==> src/rtl/msg_field_parser_pkg.sv <==
// -----------------------------------------------------------------------------
// msg_field_parser_pkg
// Shared definitions for the 123-byte mining message parser:
//   - byte offsets and lengths of every field in the message
//   - error code enum reported on o_err
//   - parser state enum
//   - field-select enum produced by the byte router
// -----------------------------------------------------------------------------
package msg_field_parser_pkg;

  // Field offsets (byte index of the first byte of each field)
  localparam logic [6:0] OFS_OP     = 7'd2;
  localparam logic [6:0] OFS_FLAGS  = 7'd6;
  localparam logic [6:0] OFS_EXPIRE = 7'd7;
  localparam logic [6:0] OFS_MYADDR = 7'd11;
  localparam logic [6:0] OFS_RDATA  = 7'd43;
  localparam logic [6:0] OFS_PSEED  = 7'd75;
  localparam logic [6:0] OFS_RDATA2 = 7'd91;
  localparam logic [6:0] MSG_LEN    = 7'd123;

  // Field lengths in bytes
  localparam logic [6:0] LEN_OP     = 7'd4;
  localparam logic [6:0] LEN_FLAGS  = 7'd1;
  localparam logic [6:0] LEN_EXPIRE = 7'd4;
  localparam logic [6:0] LEN_MYADDR = 7'd32;
  localparam logic [6:0] LEN_RDATA  = 7'd32;
  localparam logic [6:0] LEN_PSEED  = 7'd16;

  // Index of the final byte of a well-formed message
  localparam logic [6:0] LAST_IDX = MSG_LEN - 7'd1;

  typedef enum logic [1:0] {
    ERR_NONE  = 2'd0,
    ERR_HDR   = 2'd1,
    ERR_LEN   = 2'd2,
    ERR_RDATA = 2'd3
  } err_e;

  typedef enum logic [1:0] {
    RECV  = 2'd0,
    DRAIN = 2'd1,
    DONE  = 2'd2
  } state_e;

  typedef enum logic [3:0] {
    FLD_D1     = 4'd0,
    FLD_D2     = 4'd1,
    FLD_OP     = 4'd2,
    FLD_FLAGS  = 4'd3,
    FLD_EXPIRE = 4'd4,
    FLD_MYADDR = 4'd5,
    FLD_RDATA  = 4'd6,
    FLD_PSEED  = 4'd7,
    FLD_RDATA2 = 4'd8,
    FLD_NONE   = 4'd9
  } field_e;

endpackage

==> src/rtl/msg_field_parser_if.sv <==
// -----------------------------------------------------------------------------
// msg_field_parser_if
// Byte-stream ingress and parse-result egress of msg_field_parser.
//   i_valid/i_data/i_last/o_ready : byte stream into the parser
//   o_valid/i_ready               : result handshake out of the parser
//   o_err, o_op, o_flags, o_expire, o_myaddr, o_rdata, o_pseed : result
// Modports:
//   master : byte source / result consumer (host side)
//   slave  : the parser
// -----------------------------------------------------------------------------
interface msg_field_parser_if;
  logic         i_valid;
  logic [7:0]   i_data;
  logic         i_last;
  logic         o_ready;
  logic         o_valid;
  logic         i_ready;
  logic [1:0]   o_err;
  logic [31:0]  o_op;
  logic [7:0]   o_flags;
  logic [31:0]  o_expire;
  logic [255:0] o_myaddr;
  logic [255:0] o_rdata;
  logic [127:0] o_pseed;

  modport master (
    output i_valid, i_data, i_last, i_ready,
    input  o_ready, o_valid, o_err, o_op, o_flags, o_expire,
           o_myaddr, o_rdata, o_pseed
  );

  modport slave (
    input  i_valid, i_data, i_last, i_ready,
    output o_ready, o_valid, o_err, o_op, o_flags, o_expire,
           o_myaddr, o_rdata, o_pseed
  );
endinterface

==> src/rtl/msg_field_parser_byte_router.sv <==
// -----------------------------------------------------------------------------
// msg_byte_router
// Combinational decode of a message byte index into the field it belongs to
// and the byte lane inside that field.
//   cnt   in  7 : byte index within the message
//   field out   : field select (FLD_NONE beyond the last message byte)
//   lane  out 5 : byte lane counted from the field LSB, so the first byte of a
//                 field maps to its most significant lane
// -----------------------------------------------------------------------------
module msg_byte_router
  import msg_field_parser_pkg::*;
(
  input  logic [6:0] cnt,
  output field_e     field,
  output logic [4:0] lane
);

  localparam logic [6:0] END_OP     = OFS_OP     + LEN_OP     - 7'd1;
  localparam logic [6:0] END_FLAGS  = OFS_FLAGS  + LEN_FLAGS  - 7'd1;
  localparam logic [6:0] END_EXPIRE = OFS_EXPIRE + LEN_EXPIRE - 7'd1;
  localparam logic [6:0] END_MYADDR = OFS_MYADDR + LEN_MYADDR - 7'd1;
  localparam logic [6:0] END_RDATA  = OFS_RDATA  + LEN_RDATA  - 7'd1;
  localparam logic [6:0] END_PSEED  = OFS_PSEED  + LEN_PSEED  - 7'd1;
  localparam logic [6:0] END_RDATA2 = OFS_RDATA2 + LEN_RDATA  - 7'd1;

  // Lane = (last byte of field) - cnt. Every field is at most 32 bytes, so
  // the subtraction is exact when done modulo 32 on the low five bits.
  always_comb begin
    field = FLD_NONE;
    lane  = 5'd0;
    if (cnt == 7'd0) begin
      field = FLD_D1;
    end else if (cnt == 7'd1) begin
      field = FLD_D2;
    end else if (cnt <= END_OP) begin
      field = FLD_OP;
      lane  = END_OP[4:0] - cnt[4:0];
    end else if (cnt <= END_FLAGS) begin
      field = FLD_FLAGS;
    end else if (cnt <= END_EXPIRE) begin
      field = FLD_EXPIRE;
      lane  = END_EXPIRE[4:0] - cnt[4:0];
    end else if (cnt <= END_MYADDR) begin
      field = FLD_MYADDR;
      lane  = END_MYADDR[4:0] - cnt[4:0];
    end else if (cnt <= END_RDATA) begin
      field = FLD_RDATA;
      lane  = END_RDATA[4:0] - cnt[4:0];
    end else if (cnt <= END_PSEED) begin
      field = FLD_PSEED;
      lane  = END_PSEED[4:0] - cnt[4:0];
    end else if (cnt <= END_RDATA2) begin
      field = FLD_RDATA2;
      lane  = END_RDATA2[4:0] - cnt[4:0];
    end
  end

endmodule

==> src/rtl/msg_field_parser.sv <==
// -----------------------------------------------------------------------------
// msg_field_parser
// Parses the 123-byte mining message from a byte stream into registered wide
// field outputs, checking the two header bytes, the message length and that
// both rdata copies agree.
// Ports:
//   i_clk   : clock, rising edge
//   i_rst_n : asynchronous active-low reset
//   bus     : msg_field_parser_if.slave (byte stream in, parse result out)
// Parameters:
//   D1_EXP, D2_EXP : required values of bytes 0 and 1
//   FLAGS_EXP      : required flags byte (byte 6)
// Build option:
//   PARSER_FLAGS_CHECK_EN : when defined, a flags byte other than FLAGS_EXP
//                           is reported as a header error.
// -----------------------------------------------------------------------------
module msg_field_parser
  import msg_field_parser_pkg::*;
#(
  parameter logic [7:0] D1_EXP    = 8'h00,
  parameter logic [7:0] D2_EXP    = 8'hF2,
  parameter logic [7:0] FLAGS_EXP = 8'hFC
) (
  input  logic               i_clk,
  input  logic               i_rst_n,
  msg_field_parser_if.slave  bus
);

`ifdef PARSER_FLAGS_CHECK_EN
  localparam bit FLAGS_CHK = 1'b1;
`else
  localparam bit FLAGS_CHK = 1'b0;
`endif

  state_e       state_reg, state_next;
  logic [6:0]   cnt_reg, cnt_next;
  logic         hdr_err_reg, hdr_err_next;
  logic         len_err_reg, len_err_next;
  logic         rd_err_reg, rd_err_next;

  logic [31:0]  op_reg;
  logic [7:0]   flags_reg;
  logic [31:0]  expire_reg;
  logic [255:0] myaddr_reg;
  logic [255:0] rdata_reg;
  logic [127:0] pseed_reg;

  field_e       fld;
  logic [4:0]   lane;
  logic         ready;
  logic         accept;
  logic         route_en;
  logic         hdr_hit;
  logic         rd_hit;
  err_e         err;

  msg_byte_router u_router (
    .cnt   (cnt_reg),
    .field (fld),
    .lane  (lane)
  );

  assign ready    = (state_reg != DONE);
  assign accept   = bus.i_valid && ready;
  assign route_en = accept && (state_reg == RECV);

  // Per-byte checks against the header constants and the stored first rdata copy
  always_comb begin
    hdr_hit = 1'b0;
    rd_hit  = 1'b0;
    case (fld)
      FLD_D1:     hdr_hit = (bus.i_data != D1_EXP);
      FLD_D2:     hdr_hit = (bus.i_data != D2_EXP);
      FLD_FLAGS:  hdr_hit = FLAGS_CHK && (bus.i_data != FLAGS_EXP);
      FLD_RDATA2: rd_hit  = (rdata_reg[{lane, 3'b000} +: 8] != bus.i_data);
      default:    ;
    endcase
  end

  always_ff @(posedge i_clk or negedge i_rst_n) begin
    if (!i_rst_n) begin
      state_reg   <= RECV;
      cnt_reg     <= 7'd0;
      hdr_err_reg <= 1'b0;
      len_err_reg <= 1'b0;
      rd_err_reg  <= 1'b0;
    end else begin
      state_reg   <= state_next;
      cnt_reg     <= cnt_next;
      hdr_err_reg <= hdr_err_next;
      len_err_reg <= len_err_next;
      rd_err_reg  <= rd_err_next;
    end
  end

  always_comb begin
    state_next   = state_reg;
    cnt_next     = cnt_reg;
    hdr_err_next = hdr_err_reg;
    len_err_next = len_err_reg;
    rd_err_next  = rd_err_reg;
    case (state_reg)
      RECV: begin
        if (accept) begin
          cnt_next     = cnt_reg + 7'd1;
          hdr_err_next = hdr_err_reg | hdr_hit;
          rd_err_next  = rd_err_reg | rd_hit;
          if (cnt_reg == LAST_IDX) begin
            if (bus.i_last) begin
              state_next = DONE;
            end else begin
              // Overlong message: flag it and swallow the tail
              len_err_next = 1'b1;
              state_next   = DRAIN;
            end
          end else if (bus.i_last) begin
            len_err_next = 1'b1;
            state_next   = DONE;
          end
        end
      end
      DRAIN: begin
        if (accept && bus.i_last) begin
          state_next = DONE;
        end
      end
      DONE: begin
        if (bus.i_ready) begin
          state_next   = RECV;
          cnt_next     = 7'd0;
          hdr_err_next = 1'b0;
          len_err_next = 1'b0;
          rd_err_next  = 1'b0;
        end
      end
      default: state_next = RECV;
    endcase
  end

  // Field capture; registers keep their contents across messages
  always_ff @(posedge i_clk or negedge i_rst_n) begin
    if (!i_rst_n) begin
      op_reg     <= '0;
      flags_reg  <= '0;
      expire_reg <= '0;
      myaddr_reg <= '0;
      rdata_reg  <= '0;
      pseed_reg  <= '0;
    end else if (route_en) begin
      case (fld)
        FLD_OP:     op_reg[{lane[1:0], 3'b000} +: 8]     <= bus.i_data;
        FLD_FLAGS:  flags_reg                            <= bus.i_data;
        FLD_EXPIRE: expire_reg[{lane[1:0], 3'b000} +: 8] <= bus.i_data;
        FLD_MYADDR: myaddr_reg[{lane, 3'b000} +: 8]      <= bus.i_data;
        FLD_RDATA:  rdata_reg[{lane, 3'b000} +: 8]       <= bus.i_data;
        FLD_PSEED:  pseed_reg[{lane[3:0], 3'b000} +: 8]  <= bus.i_data;
        default:    ;
      endcase
    end
  end

  // Length beats header beats rdata
  always_comb begin
    err = ERR_NONE;
    if (len_err_reg) begin
      err = ERR_LEN;
    end else if (hdr_err_reg) begin
      err = ERR_HDR;
    end else if (rd_err_reg) begin
      err = ERR_RDATA;
    end
  end

  assign bus.o_ready  = ready;
  assign bus.o_valid  = (state_reg == DONE);
  assign bus.o_err    = err;
  assign bus.o_op     = op_reg;
  assign bus.o_flags  = flags_reg;
  assign bus.o_expire = expire_reg;
  assign bus.o_myaddr = myaddr_reg;
  assign bus.o_rdata  = rdata_reg;
  assign bus.o_pseed  = pseed_reg;

endmodule

==> src/flat_wrapper.sv <==
// flat-port wrapper written by rule: the top's interface ports become plain ports
module msg_field_parser_flat import msg_field_parser_pkg::*;
#(
  parameter logic [7:0] D1_EXP    = 8'h00,
  parameter logic [7:0] D2_EXP    = 8'hF2,
  parameter logic [7:0] FLAGS_EXP = 8'hFC
)
  (i_clk, i_rst_n, bus_i_valid, bus_i_data, bus_i_last, bus_i_ready, bus_o_ready, bus_o_valid, bus_o_err, bus_o_op, bus_o_flags, bus_o_expire, bus_o_myaddr, bus_o_rdata, bus_o_pseed);
  msg_field_parser_if bus_i ();
  input  logic i_clk;
  input  logic i_rst_n;
  input wire logic [$bits(bus_i.i_valid)-1:0] bus_i_valid;
  input wire logic [$bits(bus_i.i_data)-1:0] bus_i_data;
  input wire logic [$bits(bus_i.i_last)-1:0] bus_i_last;
  input wire logic [$bits(bus_i.i_ready)-1:0] bus_i_ready;
  output wire logic [$bits(bus_i.o_ready)-1:0] bus_o_ready;
  output wire logic [$bits(bus_i.o_valid)-1:0] bus_o_valid;
  output wire logic [$bits(bus_i.o_err)-1:0] bus_o_err;
  output wire logic [$bits(bus_i.o_op)-1:0] bus_o_op;
  output wire logic [$bits(bus_i.o_flags)-1:0] bus_o_flags;
  output wire logic [$bits(bus_i.o_expire)-1:0] bus_o_expire;
  output wire logic [$bits(bus_i.o_myaddr)-1:0] bus_o_myaddr;
  output wire logic [$bits(bus_i.o_rdata)-1:0] bus_o_rdata;
  output wire logic [$bits(bus_i.o_pseed)-1:0] bus_o_pseed;
  assign bus_i.i_valid = bus_i_valid;
  assign bus_i.i_data = bus_i_data;
  assign bus_i.i_last = bus_i_last;
  assign bus_i.i_ready = bus_i_ready;
  assign bus_o_ready = bus_i.o_ready;
  assign bus_o_valid = bus_i.o_valid;
  assign bus_o_err = bus_i.o_err;
  assign bus_o_op = bus_i.o_op;
  assign bus_o_flags = bus_i.o_flags;
  assign bus_o_expire = bus_i.o_expire;
  assign bus_o_myaddr = bus_i.o_myaddr;
  assign bus_o_rdata = bus_i.o_rdata;
  assign bus_o_pseed = bus_i.o_pseed;
  msg_field_parser #(.D1_EXP(D1_EXP), .D2_EXP(D2_EXP), .FLAGS_EXP(FLAGS_EXP)) u_core (.i_clk(i_clk), .i_rst_n(i_rst_n), .bus(bus_i));
endmodule
==> config.mk <==
export PLATFORM = ihp-sg13g2
export DESIGN_NAME = msg_field_parser_flat
export DESIGN_NICKNAME = d
export VERILOG_FILES = /design/src/rtl/msg_field_parser_pkg.sv /design/src/rtl/msg_field_parser_if.sv /design/src/rtl/msg_field_parser_byte_router.sv /design/src/rtl/msg_field_parser.sv /design/src/flat_wrapper.sv
export SDC_FILE = /design/constraint.sdc
export NUM_CORES = 1
export LEC_CHECK = 0
export ABC_CLOCK_PERIOD_IN_PS = 4740
export BUFFER_PORTS_ARGS = -buffer_cell sg13g2_buf_2
export CORE_MARGIN = 24
export CORE_UTILIZATION = 50
export DETAILED_ROUTE_END_ITERATION = 7
export GPL_TIMING_DRIVEN = 0
export PLACE_DENSITY = 0.75
export SLEW_MARGIN = 0
export SYNTH_ARGS = -nofsm -noshare
export SYNTH_HDL_FRONTEND = slang
export SYNTH_SLANG_ARGS = --single-unit
==> constraint.sdc <==
create_clock -name i_clk -period 4.74 [get_ports i_clk]
set_input_delay 0.237 -clock i_clk [delete_from_list [all_inputs] [get_ports i_clk]]
set_output_delay 0.237 -clock i_clk [all_outputs]
set_load 0.1 [all_outputs]
After elaboration in Yosys (flattened, before gate mapping):

Cells that the tools add are included.

* register bits: 724
* bits of input ports: 13
* output and inout port bits: 716
* word-level logic and storage cells: 119

* add/sub/neg operators: 7
* order comparisons: 7
* equal/unequal tests: 20
* shift-type cells: 7
* multiplexer cells: 48
* bitwise operators: 2
* reduce and logical (&&, ||, !) cells: 17

Operators by type and width (count)
* $bwmux W256: 2
* $shift A8 B10 Y256 const A: 1
* $shiftx A256 B9 Y8: 1
* $shiftx A8 B10 Y256: 1
* $bwmux W128: 1
* $shift A8 B9 Y128 const A: 1
* $shiftx A8 B9 Y128: 1
* $bwmux W32: 2
* $mux W5: 9
* $mux W4: 8
* $shift A8 B7 Y32 const A: 1
* $shiftx A8 B7 Y32: 1
* $le A7 B7 Y1 const B: 3
* $mux W2: 9
* $eq A4 B3 Y1 const B: 4
* $le A7 B3 Y1 const B: 2
* $mux W7: 2
* $pmux W7 S2: 1
* $reduce_and A2 Y1: 6
* $neg A8 Y10: 1
* $mux W1: 9
* $neg A7 Y9: 1
* $eq A4 B2 Y1 const B: 2
* $ne A8 B8 Y1: 1
* other kinds (29): 38

Depth between registers and ports, before layout:

Gate-level depths: netlist of run 1.

* word-level depth: 16
* depth in mapped cells: 19
* gate-level depth less buffers: 11

By module:

From an unflattened synthesis of run 1, not the netlist that was laid out.

* cells, all modules: 2373
* area, all modules: 57891.6 um2

By module, submodules not included
* msg_field_parser: times used 1, cells an instance 2312, area each 57294.7 um2, seq. area each 35467.9 um2
* msg_byte_router: times used 1, cells an instance 61, area each 596.8 um2, seq. area each 0.0 um2

Worst setup path after synthesis of run 1:

OpenSTA, ideal clock, no wires.

* path type: reg-to-reg
* start: register u_core.cnt_reg[3]
* end: register u_core.rd_err_reg
* setup time: 0.137 ns
* data arrival time: 1.923 ns
* data required time: 4.603 ns
* setup slack: 2.680 ns
* stages on the path, launching flop included: 15
* buffers on the path: 5
* period minus slack after synthesis: 2.060 ns
* cells stage by stage: dfrbpq_1 buf_8 nor4_2 buf_4 mux2_1 buf_2 nor2_1 buf_4 buf_2 mux4_1 a221oi_1 a22oi_1 xor2_1 nor4_1 a221oi_1

* word-level cells in the longest chain between the ends: 16
* elaborated cells on any way between the ends: 37
* those cells by class: add/sub (3); order compare (7); eq/ne (3); shift (1); mux (21); bitwise (1); reduce/logical (1)

Ends and longest elaborated chain
* from (decl): line msg_field_parser.sv:36 `logic [6:0] cnt_reg, cnt_next;`
* from (signal assigned): line msg_field_parser.sv:89 `cnt_reg <= cnt_next;`
* $le A7 B7 Y1 or $sub A5 B5 Y5 (tied branches): line msg_field_parser_byte_router.sv:52, msg_field_parser_byte_router.sv:51, msg_field_parser_byte_router.sv:54
* $mux W5: line msg_field_parser_byte_router.sv:52 `end else if (cnt <= END_RDATA2) begin`
* $mux W5: line msg_field_parser_byte_router.sv:49 `end else if (cnt <= END_PSEED) begin`
* $mux W5: line msg_field_parser_byte_router.sv:46 `end else if (cnt <= END_RDATA) begin`
* $mux W5: line msg_field_parser_byte_router.sv:43 `end else if (cnt <= END_MYADDR) begin`
* $mux W5: line msg_field_parser_byte_router.sv:40 `end else if (cnt <= END_EXPIRE) begin`
* $mux W5: line msg_field_parser_byte_router.sv:38 `end else if (cnt <= END_FLAGS) begin`
* $mux W5: line msg_field_parser_byte_router.sv:35 `end else if (cnt <= END_OP) begin`
* $mux W5: line msg_field_parser_byte_router.sv:33 `end else if (cnt == 7'd1) begin`
* $mux W5: line msg_field_parser_byte_router.sv:31 `if (cnt == 7'd0) begin`
* $shiftx A256 B9 Y8: line msg_field_parser.sv:75 `FLD_RDATA2: rd_hit = (rdata_reg[{lane, 3'b000} +: 8] != bus.i_data);`
* $ne A8 B8 Y1: line msg_field_parser.sv:75
* $mux W1 *: line msg_field_parser.sv:71 `case (fld)`
* $or A1 B1 Y1 *: line msg_field_parser.sv:107 `rd_err_next = rd_err_reg | rd_hit;`
* $mux W1 *: line msg_field_parser.sv:104 `if (accept) begin`
* $pmux W1 S2 *: line msg_field_parser.sv:102 `case (state_reg)`
* to (signal assigned): line msg_field_parser.sv:92 `rd_err_reg <= rd_err_next;`
* to (decl): line msg_field_parser.sv:39 `logic rd_err_reg, rd_err_next;`

Every way passes the cells marked *; elsewhere a longest branch is shown, timed or not. The select of a mux whose other input is x is not followed.
A chain may end at the register's enable or synchronous reset.

Worst setup path after layout of run 1:

* start: register u_core.cnt_reg[5]
* end: register u_core.rd_err_reg

* word-level cells in the longest chain between the ends: 16
* elaborated cells on any way between the ends: 34
* those cells by class: order compare (7); eq/ne (3); shift (1); mux (21); bitwise (1); reduce/logical (1)

Ends and longest elaborated chain (line)
* $le A7 B7 Y1: msg_field_parser_byte_router.sv:52
* $mux W5: msg_field_parser_byte_router.sv:52
* $mux W5: msg_field_parser_byte_router.sv:49
* $mux W5: msg_field_parser_byte_router.sv:46
* $mux W5: msg_field_parser_byte_router.sv:43
* $mux W5: msg_field_parser_byte_router.sv:40
* $mux W5: msg_field_parser_byte_router.sv:38
* $mux W5: msg_field_parser_byte_router.sv:35
* $mux W5: msg_field_parser_byte_router.sv:33
* $mux W5: msg_field_parser_byte_router.sv:31
* $shiftx A256 B9 Y8: msg_field_parser.sv:75
* $ne A8 B8 Y1: msg_field_parser.sv:75
* $mux W1 *: msg_field_parser.sv:71
* $or A1 B1 Y1 *: msg_field_parser.sv:107
* $mux W1 *: msg_field_parser.sv:104
* $pmux W1 S2 *: msg_field_parser.sv:102

Marked as above.

==> metrics.txt, run 1 <==
RSZ-0062 raised after global routing no; Place WS a little over 800 ps; Root Driver buf_16; Compound-Gate Fraction of Synth Area 4.63%; wire length of the first global-routing pass 267000 microns; power per cell area about 280 nW/um^2; post-cts sizing count 0; placed cell areas 67300 sq um; WP data arrival 4270 ps; critical path endpoint category flip-flop; main combinational cell family by area after synthesis multiplexers; R2R depth 21; warnings from Yosys 1; Final Instance Area 72500 sq um; DIE HEIGHT 390 microns; diode count 0; multi-input logic area 19900 sq um; Slew @ Worst Pin ~540 ps; RR Startpoint u_core.cnt_reg[5]; Final Hold Vio Count 0; Post-Layout Cell Count ~3.7k; critical path class reg -> reg; Max Slew Vio Count 0; CP Data Required Time 4950 ps; Register Area 35500 sq um; routability cong. 0.616; Skew-Pair Late Insertion Delay 350 ps; die width about 390 microns; post-DP HPWL 165000 microns; initial antenna violation count 0; Syn Std Cell Area 58600 sq um; largest net degree at the start of global routing 17; Syn Nets around 2.6k; Top Ports ~730; CORE AREA 115000 sq um; n_taps 0; TritonCTS Buffers 108; hold path startpoint bus_i_valid; r2r setup slk just under 700 ps; post-synthesis mux area share 19.7%; post-route ant nets 0; Tmin final 4060 ps; Detailed Route Iter0 Violations 2396; Leak roughly 3.2 uW; Avg Cell Area, Syn 22.7 sq um; # setup viols final 0; H-tree depth 4; CP Launch Type flip-flop; setup ws final 679 ps; Vias/cell about 7.0; number of global-route vias before repair 26.3k; layout cell share with drive strength beyond 1 28.5%; WHS 115 ps; DP Cell Count ~3.6k; Clock Sinks about 720; Routed wire per std cell around 54 microns; Clk pin slew, worst setup/hold paths 30 ps; CTS tree done; Final period util 85.7%; Fillers approximately 5.5k; max-fanout violation count 1; maximum clock rate 0.246 GHz; Max-Cap Viols 0; IO buf count 720; Hold Path Depth 3; total congestion overflow 0; gr usage total 16.6%; CP max FO 8; Die Area around 150000 sq um; Yosys reg bits 724; Post-Route WL 202000 microns; DRT Pass-1 Iters 5; Hold Path Class in -> reg; failing checks max-fanout violations; Simple-Gate Fraction of Synth Area 9.18%; XOR/XNOR Fraction of Synth Area less than 1%; Area Overhead vs Synth 23.7%; Post-Route Skew ~17 ps; worst hold endpoint u_core.state_reg[0]; status complete, but fails checks; cell count after synthesis 2577; Initial Utilization 50.9%; post-synthesis sequential area ratio 60.5%; clock buffer depth 3; relative slew slack 78.6%; vias 26.1k; fin nets 3727; Netlist cell types 35; r2r endpoint u_core.rd_err_reg; Row Count 89; Hold-fix buffers, CTS 1; setup bufs post-CTS 0; VDD IR max 4790 uV; # DRC 0
[placed cells by master (no fill, tap or decap), types with 2 or more instances in the layout]
master    netlist  final
o21ai_1       215    215
nand3b_1       38     38
buf_1         114    420
and3_1          6      6
nand2_1       202    202
mux2_1        602    602
or3_1           6      6
xor2_1          5      5
a21oi_1        29     29
a22oi_1        13     13
nor2_1         68     68
buf_16          0    113
or4_1           2      2
nand3_1        99     99
nand2_2        14     14
dfrbpq_1      724    724
inv_1          19     19
and2_1         34     34
nor3_1         28     28
buf_8          12     12
nand2b_1       23     23
a221oi_1       22     22
mux4_1         17     17
buf_4          65     65
nor4_1         23     23
nor2b_1        12     12
or2_1          19     19
nor2_2         13     13
buf_2         117    837
a21o_1          2      2
and4_1          4      4
nand4_1        15     15
xnor2_1        12     12
[worst max-delay path, stage by stage, from the launching register on]
cell,delay (ps)
dfrbpq_1,180
buf_8,80
buf_1,150
nor4_2,160
buf_4,150
a22oi_1,90
nand2b_1,140
buf_8,110
buf_1,140
nand2_1,80
buf_8,90
buf_1,360
buf_8,190
buf_1,350
buf_8,190
buf_1,290
mux4_1,260
a221oi_1,250
a22oi_1,140
xor2_1,120
nor4_1,250
a221oi_1,130
[report_power, final]
group / switching (uW) / total (uW) / internal, uW
logic: 4380 / 6000 / 1620
clock network: 1850 / 5310 / 3460
registers: 194 / 9110 / 8910
total: 6420 / 20400 / 14000
[synthesized netlist by cell type]
cell type,number,area (sq um)
a21o_1,2,25.4
a221oi_1,22,319
nor2_1,68,494
nand2_2,14,152
nand2b_1,23,209
dfrbpq_1,724,35500
buf_2,117,1060
buf_1,114,827
nor2b_1,12,109
nor3_2,1,16.3
a21oi_1,29,263
o21ai_1,215,1950
nor2_2,13,142
inv_1,19,103
a22oi_1,13,141
or2_1,19,172
nand4_1,15,163
and3_1,6,76.2
and2_1,34,308
or3_1,6,76.2
buf_4,65,943
and4_1,4,58.1
mux2_1,602,10900
nor3_1,28,254
or4_1,2,29.0
nor4_1,23,250
nand3b_1,38,483
nor4_2,1,21.8
xnor2_1,12,174
xor2_1,5,72.6
a21oi_2,1,14.5
nand2_1,202,1470
buf_8,12,283
nand3_1,99,898
mux4_1,17,648
[worst max-delay path by stage]
stage | startpoint | cells after the start | slack [ps] | endpoint
final | u_core.cnt_reg[5] | 21 | 680 | u_core.rd_err_reg
after detailed placement | u_core.cnt_reg[5] | 21 | 810 | u_core.rd_err_reg
after floorplan | u_core.cnt_reg[3] | 14 | 2680 | u_core.rd_err_reg
after CTS | u_core.cnt_reg[5] | 21 | 790 | u_core.rd_err_reg
after global routing | u_core.cnt_reg[5] | 21 | 510 | u_core.rd_err_reg
after global placement | i_rst_n | 1 | -4530 | u_core.bus.o_pseed[75]
[stage by stage]
stage | util (%) | TNS (ps) | power (uW)
after detailed placement | 58.5 | 0 | 15000
after global routing | 63.0 | 0 | 20800
after floorplan | - | 0 | 12800
after CTS | 63.0 | 0 | 20200
final | 63.0 | 0 | 20400
after global placement | 56.6 | -2972480 | 14800
[area by class of cell]
cell class | count | area share (%)
Inverter | 19 | 0.143
Clock inverter | 1 | 0.0150
Timing Repair Buffer | 1027 | 12.1
Buffer | 308 | 4.30
Sequential cell | 724 | 48.9
Multi-Input combinational cell | 1526 | 27.5
Clock buffer | 113 | 7.07
[cell families after synthesis]
kind of cell / after synthesis
xor+xnor: 17
compound gates: 282
flops: 724
mux: 619
buf+inv: 327
simple gates: 608
[metal layers]
metal,vias to the layer above,wire length [microns],GRT usage (%)
Metal5,-,3190,0.693
Metal4,156,14100,1.81
Metal3,1362,95500,28.5
Metal2,12758,89200,36.1
Metal1,11806,-,-
Note: power is estimated with default switching activity, not from simulation.
==> run 2, diff against run 1 <==
Settings changed: CORE_ASPECT_RATIO set to 1.1.
==> run 2 against run 1 <==
  * Cell area barely moved
  * Non-clock buffer count shrank 2
  * Sequential cell count is the same
  * Global-route usage hardly changed
  * Highest routed layer unchanged
  * Clock power about the same
  * Hold slack got worse by 11 ps
  * The flow still finishes with violations (max-fanout violations)
  * Power up 0.21%
  * Register-to-register slack got worse by 160 ps
  * Critical path depth is 2 lower
==> metrics.txt, run 2 (synthesized netlist as in run 1, its figures left out) <==
status complete, but fails checks; failing checks max-fanout violations; Clk pin slew, worst setup/hold paths 30 ps (about the same); Crit-path slowest cell buf_1; Critical Path, Cell by Cell buf_8 > buf_1 > nor4_2 > buf_4 > nand3b_1 > and3_1 > buf_4 > buf_1 > nand2_1 > buf_8 > buf_1 > buf_8 > buf_1 > buf_8 > buf_1 > nand3_1 > nor2_1 > buf_1 > mux2_1; R2R depth 19 (-9.5%); Post-Layout Cell Count 3716 (-0.054%); Initial Utilization 50.5% (-0.37 points); relative slew slack 78.5% (-0.12 points); largest net degree at the start of global routing 17 (unchanged); Post-Route WL 202000 microns (about the same); fin nets 3725 (-0.054%); Detailed Route Iter0 Violations 2626 (+9.6%); most frequent cells in the layout 837 x buf_2, 724 x dfrbpq_1, 602 x mux2_1, 418 x buf_1, 215 x o21ai_1; clock buffer depth 3 (unchanged); Top Ports 729 (unchanged); Tmin final 4220 ps (+159 ps); Fillers 5405 (-0.95%); Area Overhead vs Synth 23.7% (about the same); Root Driver buf_16; Vias/cell 7.15 (+1.9%); vias 26.6k (+1.8%); Post-Route Skew 33.9 ps (+16.9 ps); VDD IR max 16600 uV (+250%); CTS tree done; Die Area 152000 sq um (about the same); post-DP HPWL 164000 microns (-0.59%); CP Data Required Time 4960 ps (about the same); Place WS 654 ps (-152 ps); diode count 0 (unchanged); Routed wire per std cell 54.3 microns (about the same); WP data arrival 4440 ps (+170 ps); max-fanout violation count 1 (unchanged); Slowest Stage Delay on Critical Path 410 ps (+50 ps); r2r endpoint u_core.bus.o_pseed[46]; Hold Path Depth 3 (unchanged); Clock Sinks 724 (unchanged); crit path from u_core.cnt_reg[5]; Leak 3.31 uW (+2.3%); die width 374 microns (-4.1%); Finished Core Util 62.5% (-0.47 points); number of global-route vias before repair 26.1k (-1.1%); Final Hold Vio Count 0 (unchanged); Max-Cap Viols 0 (unchanged); n_taps 0 (unchanged); power per cell area 282 nW/um^2 (+0.23%); routed wl Metal4 16400 microns (+16%); Final Instance Area 72500 sq um (about the same); CP Launch Type flip-flop; r2r setup slk 520 ps (-160 ps); DIE HEIGHT 407 microns (+4.3%); crit-path leading delay family buffers and inverters; DP Cell Count 3601 (-0.056%); layout cell share with drive strength beyond 1 28.5% (about the same); Metal3 wire len 94600 microns (-0.92%); instance count on the critical path 19 (-9.5%); CP max FO 8 (unchanged); TritonCTS Buffers 108 (unchanged); routability cong. 0.618 (+0.32%); Metal2 wire length 89300 microns (+0.12%); setup ws final 520 ps (-159 ps); initial antenna violation count 2 (+2); critical path endpoint category flip-flop; gr usage total 16.6% (about the same); # setup viols final 0 (unchanged); wire length of the first global-routing pass 266000 microns (-0.25%); Skew-Pair Late Insertion Delay 370 ps (+20 ps); Worst path most repeated cell buf_1; critical path class reg -> reg; DRT Pass-1 Iters 5 (unchanged); maximum clock rate 0.237 GHz (-3.8%); H-tree depth 4 (unchanged); # DRC 0 (unchanged); setup TNS 0 ps (unchanged); post-route ant nets 0 (unchanged); placed cell areas 67300 sq um (about the same); Slew @ Worst Pin 540 ps (+3.12 ps); IO buf count 720 (unchanged); RR Startpoint u_core.cnt_reg[5]; CORE AREA 116000 sq um (+0.73%); total congestion overflow 0 (unchanged); post-cts sizing count 0 (unchanged); RSZ-0062 raised after global routing no; most common cell after layout, fill and taps aside buf_2; Buf/Inv on CP 12 (+1); CP endpoint u_core.bus.o_pseed[46]; Max Slew Vio Count 0 (unchanged); Hold Path Class in -> reg; Row Count 94 (+5.6%); Final period util 89.0% (+3.4 points)
## run 2: cell count changes in the layout (fill, tap and decap cells not counted)
cell   before  now
buf_1     420  418
## run 2: worst min-delay path by stage
stage                                  start                        to  slack (ps)
floorplan                u_core.state_reg[0]       u_core.state_reg[0]         290
global placement     u_core.bus.o_expire[18]   u_core.bus.o_expire[18]         270
detailed placement  u_core.bus.o_myaddr[203]  u_core.bus.o_myaddr[203]         280
CTS                              bus_i_valid       u_core.state_reg[0]          50
global route                     bus_i_valid       u_core.state_reg[0]          30
finish                           bus_i_valid       u_core.state_reg[0]         100
## run 2: power by group
part	switching, uW	internal [uW]
registers	195	8910
clock network	1840	3460
logic	4430	1620
## run 2: worst min-delay path: cells and delay by family
kind / cells / cell delay, ps
AO/OA/AOI/OAI: 1 / 60
AND/OR/NAND/NOR: 1 / 40
buffers and inverters: 1 / 60
## run 2: through the flow
step           power [uW]  hold slack, ps
2_1_floorplan       12800             289
3_3_place_gp        14800             270
3_5_place_dp        15000             276
4_1_cts             20300            54.7
5_1_grt             20800            34.3
6_report            20500             104
## run 2: cell type report
| cell class | instances | area [sq um] | share of cell area (%) |
|---|---|---|---|
| Multi-Input combinational cell | 1526 | 19900 | 27.5 |
| Timing Repair Buffer | 1025 | 8750 | 12.1 |
| Buffer | 308 | 3120 | 4.30 |
| Inverter | 19 | 103 | 0.143 |
| Clock buffer | 113 | 5130 | 7.07 |
| Clock inverter | 1 | 10.9 | 0.0150 |
| Sequential cell | 724 | 35500 | 48.9 |
## run 2: layer usage
| metal | global-route usage [%] | share of wire [%] | vias to the layer above |
|---|---|---|---|
| Metal1 | - | - | 11818 |
| Metal2 | 37.2 | 44 | 13073 |
| Metal4 | 2.08 | 8.1 | 114 |
| Metal3 | 28.0 | 47 | 1548 |
| Metal5 | 0.208 | 0.82 | - |
## run 2: repair_timing
action                                 in CTS  in global routing
setup buffers                               0                  0
hold buffers                                1                  0
endpoints found under the hold margin       1                  0
==> run 3, diff against run 2 <==
Settings changed: ABC_CLOCK_PERIOD_IN_PS 4740 to 4300, CORE_UTILIZATION 50 to 51, PLACE_DENSITY 0.75 to 0.76.
Clock period 4.74 ns to 4.3 ns, I/O delays scaled along.
==> run 3 against run 2 <==
  * The flow still finishes with violations (max-fanout violations)
  * Fmax is 8.2% higher
  * Power grew 10%
  * Critical path depth up 3
  * Wire length shrank 0.86%
  * Sequential share of layout area about the same
  * Non-clock buffer count increased by 1
  * Die area shrank 1.7%
  * First-iteration DRC count is 9.6% higher
  * Cell count about the same
  * Sequential cell count stayed put
  * Register-to-register slack lost 120 ps
  * Critical path type unchanged
  * Critical endpoint is now u_core.rd_err_reg
  * Largest cell class unchanged
==> metrics.txt, run 3 (synthesized netlist as in run 1, its figures left out) <==
Worst path most repeated cell buf_8; worst hold endpoint u_core.state_reg[0]; Clk pin slew, worst setup/hold paths 30 ps (about the same); largest net degree at the start of global routing 17 (unchanged); relative slew slack 78.4% (about the same); Hold Path Class in -> reg; r2r endpoint u_core.rd_err_reg; # DRC 0 (unchanged); Post-Route WL 200000 microns (-0.86%); DRT Pass-1 Iters 6 (+1); power per cell area 310 nW/um^2 (+10%); wire length of the first global-routing pass 265000 microns (-0.65%); Top Ports 729 (unchanged); max-fanout violation count 1 (unchanged); DIE HEIGHT 404 microns (-0.87%); CP Data Required Time 4510 ps (-450 ps); post-route ant nets 0 (unchanged); Critical Path, Cell by Cell buf_8 > buf_1 > nor4_2 > buf_4 > a22oi_1 > nand2b_1 > buf_8 > buf_1 > nand2_1 > buf_8 > buf_2 > buf_8 > buf_1 > buf_8 > buf_1 > nand2_1 > nand3_1 > nand4_1 > a22oi_1 > xor2_1 > nor4_1 > a221oi_1; Leak 3.17 uW (-4.2%); Post-Layout Cell Count 3717 (+0.027%); Fillers 5165 (-4.4%); # setup viols final 0 (unchanged); most frequent cells in the layout 838 x buf_2, 724 x dfrbpq_1, 602 x mux2_1, 418 x buf_1, 215 x o21ai_1; Max-Cap Viols 0 (unchanged); Flop pwr share 44.6% (about the same); Detailed Route Iter0 Violations 2879 (+9.6%); Clock Sinks 724 (unchanged); CP Launch Type flip-flop; Area Overhead vs Synth 23.7% (about the same); gr usage total 16.7% (+0.12 points); Max Slew Vio Count 0 (unchanged); grt peak-use layer Metal2; post-layout total power 22500 uW (+10%); multi-input logic area 19900 sq um (unchanged); Post-Route Skew 13.4 ps (-20.5 ps); Finished Core Util 63.8% (+1.3 points); Slowest Stage Delay on Critical Path 360 ps (-50 ps); setup ws final 400 ps (-119 ps); P_int 15400 uW (+10%); Slew @ Worst Pin 542 ps (+1.56 ps); status complete, but fails checks; maximum clock rate 0.256 GHz (+8.2%); R2R depth 22 (+3); fin nets 3726 (+0.027%); critical path endpoint category flip-flop; switching power 7080 uW (+9.5%); die width 371 microns (-0.86%); Final period util 90.7% (+1.7 points); Root Driver buf_16; initial antenna violation count 0 (-2); routability cong. 0.631 (+2.2%); setup TNS 0 ps (unchanged); Skew-Pair Late Insertion Delay 350 ps (-20 ps); Initial Utilization 51.6% (+1.1 points); VDD IR max 6180 uV (-63%); vias 26.4k (-0.66%); RSZ-0062 raised after global routing no; Tmin final 3900 ps (-321 ps); CP max FO 8 (unchanged); WP data arrival 4110 ps (-330 ps); Die Area 150000 sq um (-1.7%); CTS tree done; n_taps 0 (unchanged); Final Hold Vio Count 0 (unchanged); Place WS 249 ps (-405 ps); clock buffer depth 3 (unchanged); most common cell after layout, fill and taps aside buf_2; switching share of power 31.4% (-0.13 points); Row Count 93 (-1.1%); Register Area 35500 sq um (unchanged); post-DP HPWL 163000 microns (-0.52%); Clock power frac 26.0% (about the same); DP Cell Count 3602 (+0.028%); grt Metal4 use 2.73% (+0.65 points); combinational share of power 29.4% (-0.2 points); total congestion overflow 0 (unchanged); H-tree depth 4 (unchanged); Routed wire per std cell 53.9 microns (-0.88%); TritonCTS Buffers 108 (unchanged); Vias/cell 7.10 (-0.69%); Metal3 usage 28.4% (+0.39 points); CORE AREA 114000 sq um (-2.1%); layout cell share with drive strength beyond 1 28.5% (about the same); diode count 0 (unchanged); r2r setup slk 400 ps (-120 ps); hold path startpoint bus_i_valid; number of global-route vias before repair 26.4k (+1.3%); Metal2 usage 36.5% (-0.63 points); Crit-path slowest cell buf_1; RR Startpoint u_core.cnt_reg[5]; IO buf count 720 (unchanged); Hold Path Depth 3 (unchanged); failing checks max-fanout violations; critical path class reg -> reg
run 3: changes by cell type in the layout (fill, tap and decap cells not counted):
cell   change
buf_2      +1
run 3: layout make-up:
type / instances / area share (%)
sequential: 724 / 48.9
clock inverter: 1 / 0.0150
clock buffer: 113 / 7.07
buffer: 308 / 4.30
multi-input combinational: 1526 / 27.5
inverter: 19 / 0.143
timing repair buffer: 1026 / 12.1
run 3: metrics by stage:
stage                     hold slack (ps)  cell area (sq um)
after floorplan                       289              58600
after global placement                270              65100
after detailed placement              277              67300
after CTS                            15.4              72500
after global routing                 17.9              72500
final                                77.0              72500
run 3: worst max path at each step:
stage	cells after the start	slack (ps)	to	from
floorplan	14	2240	u_core.rd_err_reg	u_core.cnt_reg[3]
global placement	1	-5010	u_core.bus.o_pseed[14]	i_rst_n
detailed placement	22	250	u_core.rd_err_reg	u_core.cnt_reg[5]
CTS	22	230	u_core.rd_err_reg	u_core.cnt_reg[5]
global route	22	170	u_core.rd_err_reg	u_core.cnt_reg[5]
finish	22	400	u_core.rd_err_reg	u_core.cnt_reg[5]
run 3: repair_timing:
| action | 4_1_cts | 5_1_grt |
|---|---|---|
| setup endpoints to repair | 0 | 1 |
| hold buffers | 1 | 0 |
| setup buffers | 0 | 0 |
| resized for setup | 0 | 1 |
| endpoints found under the hold margin | 1 | 0 |
run 3: power groups by stage:
stage	clock, uW	sequential, uW	combinational (uW)
after floorplan	0	11700	2460
after CTS	5800	10000	6460
after global placement	0	10300	6010
after detailed placement	0	10100	6450
after global routing	6030	10100	6800
final	5860	10000	6610
run 3: worst max-delay path: cells and delay by family, from the launching register on:
family | cells | cell delay, ps
flops | 1 | 180
xor+xnor | 1 | 100
compound gates | 3 | 370
buf+inv | 11 | 1980
simple gates | 7 | 1090
run 3: layer usage:
metal / vias to the layer above / wire [microns]
Metal2: 13004 / 87600
Metal1: 11813 / -
Metal4: 132 / 17400
Metal5: - / 1290
Metal3: 1428 / 93900
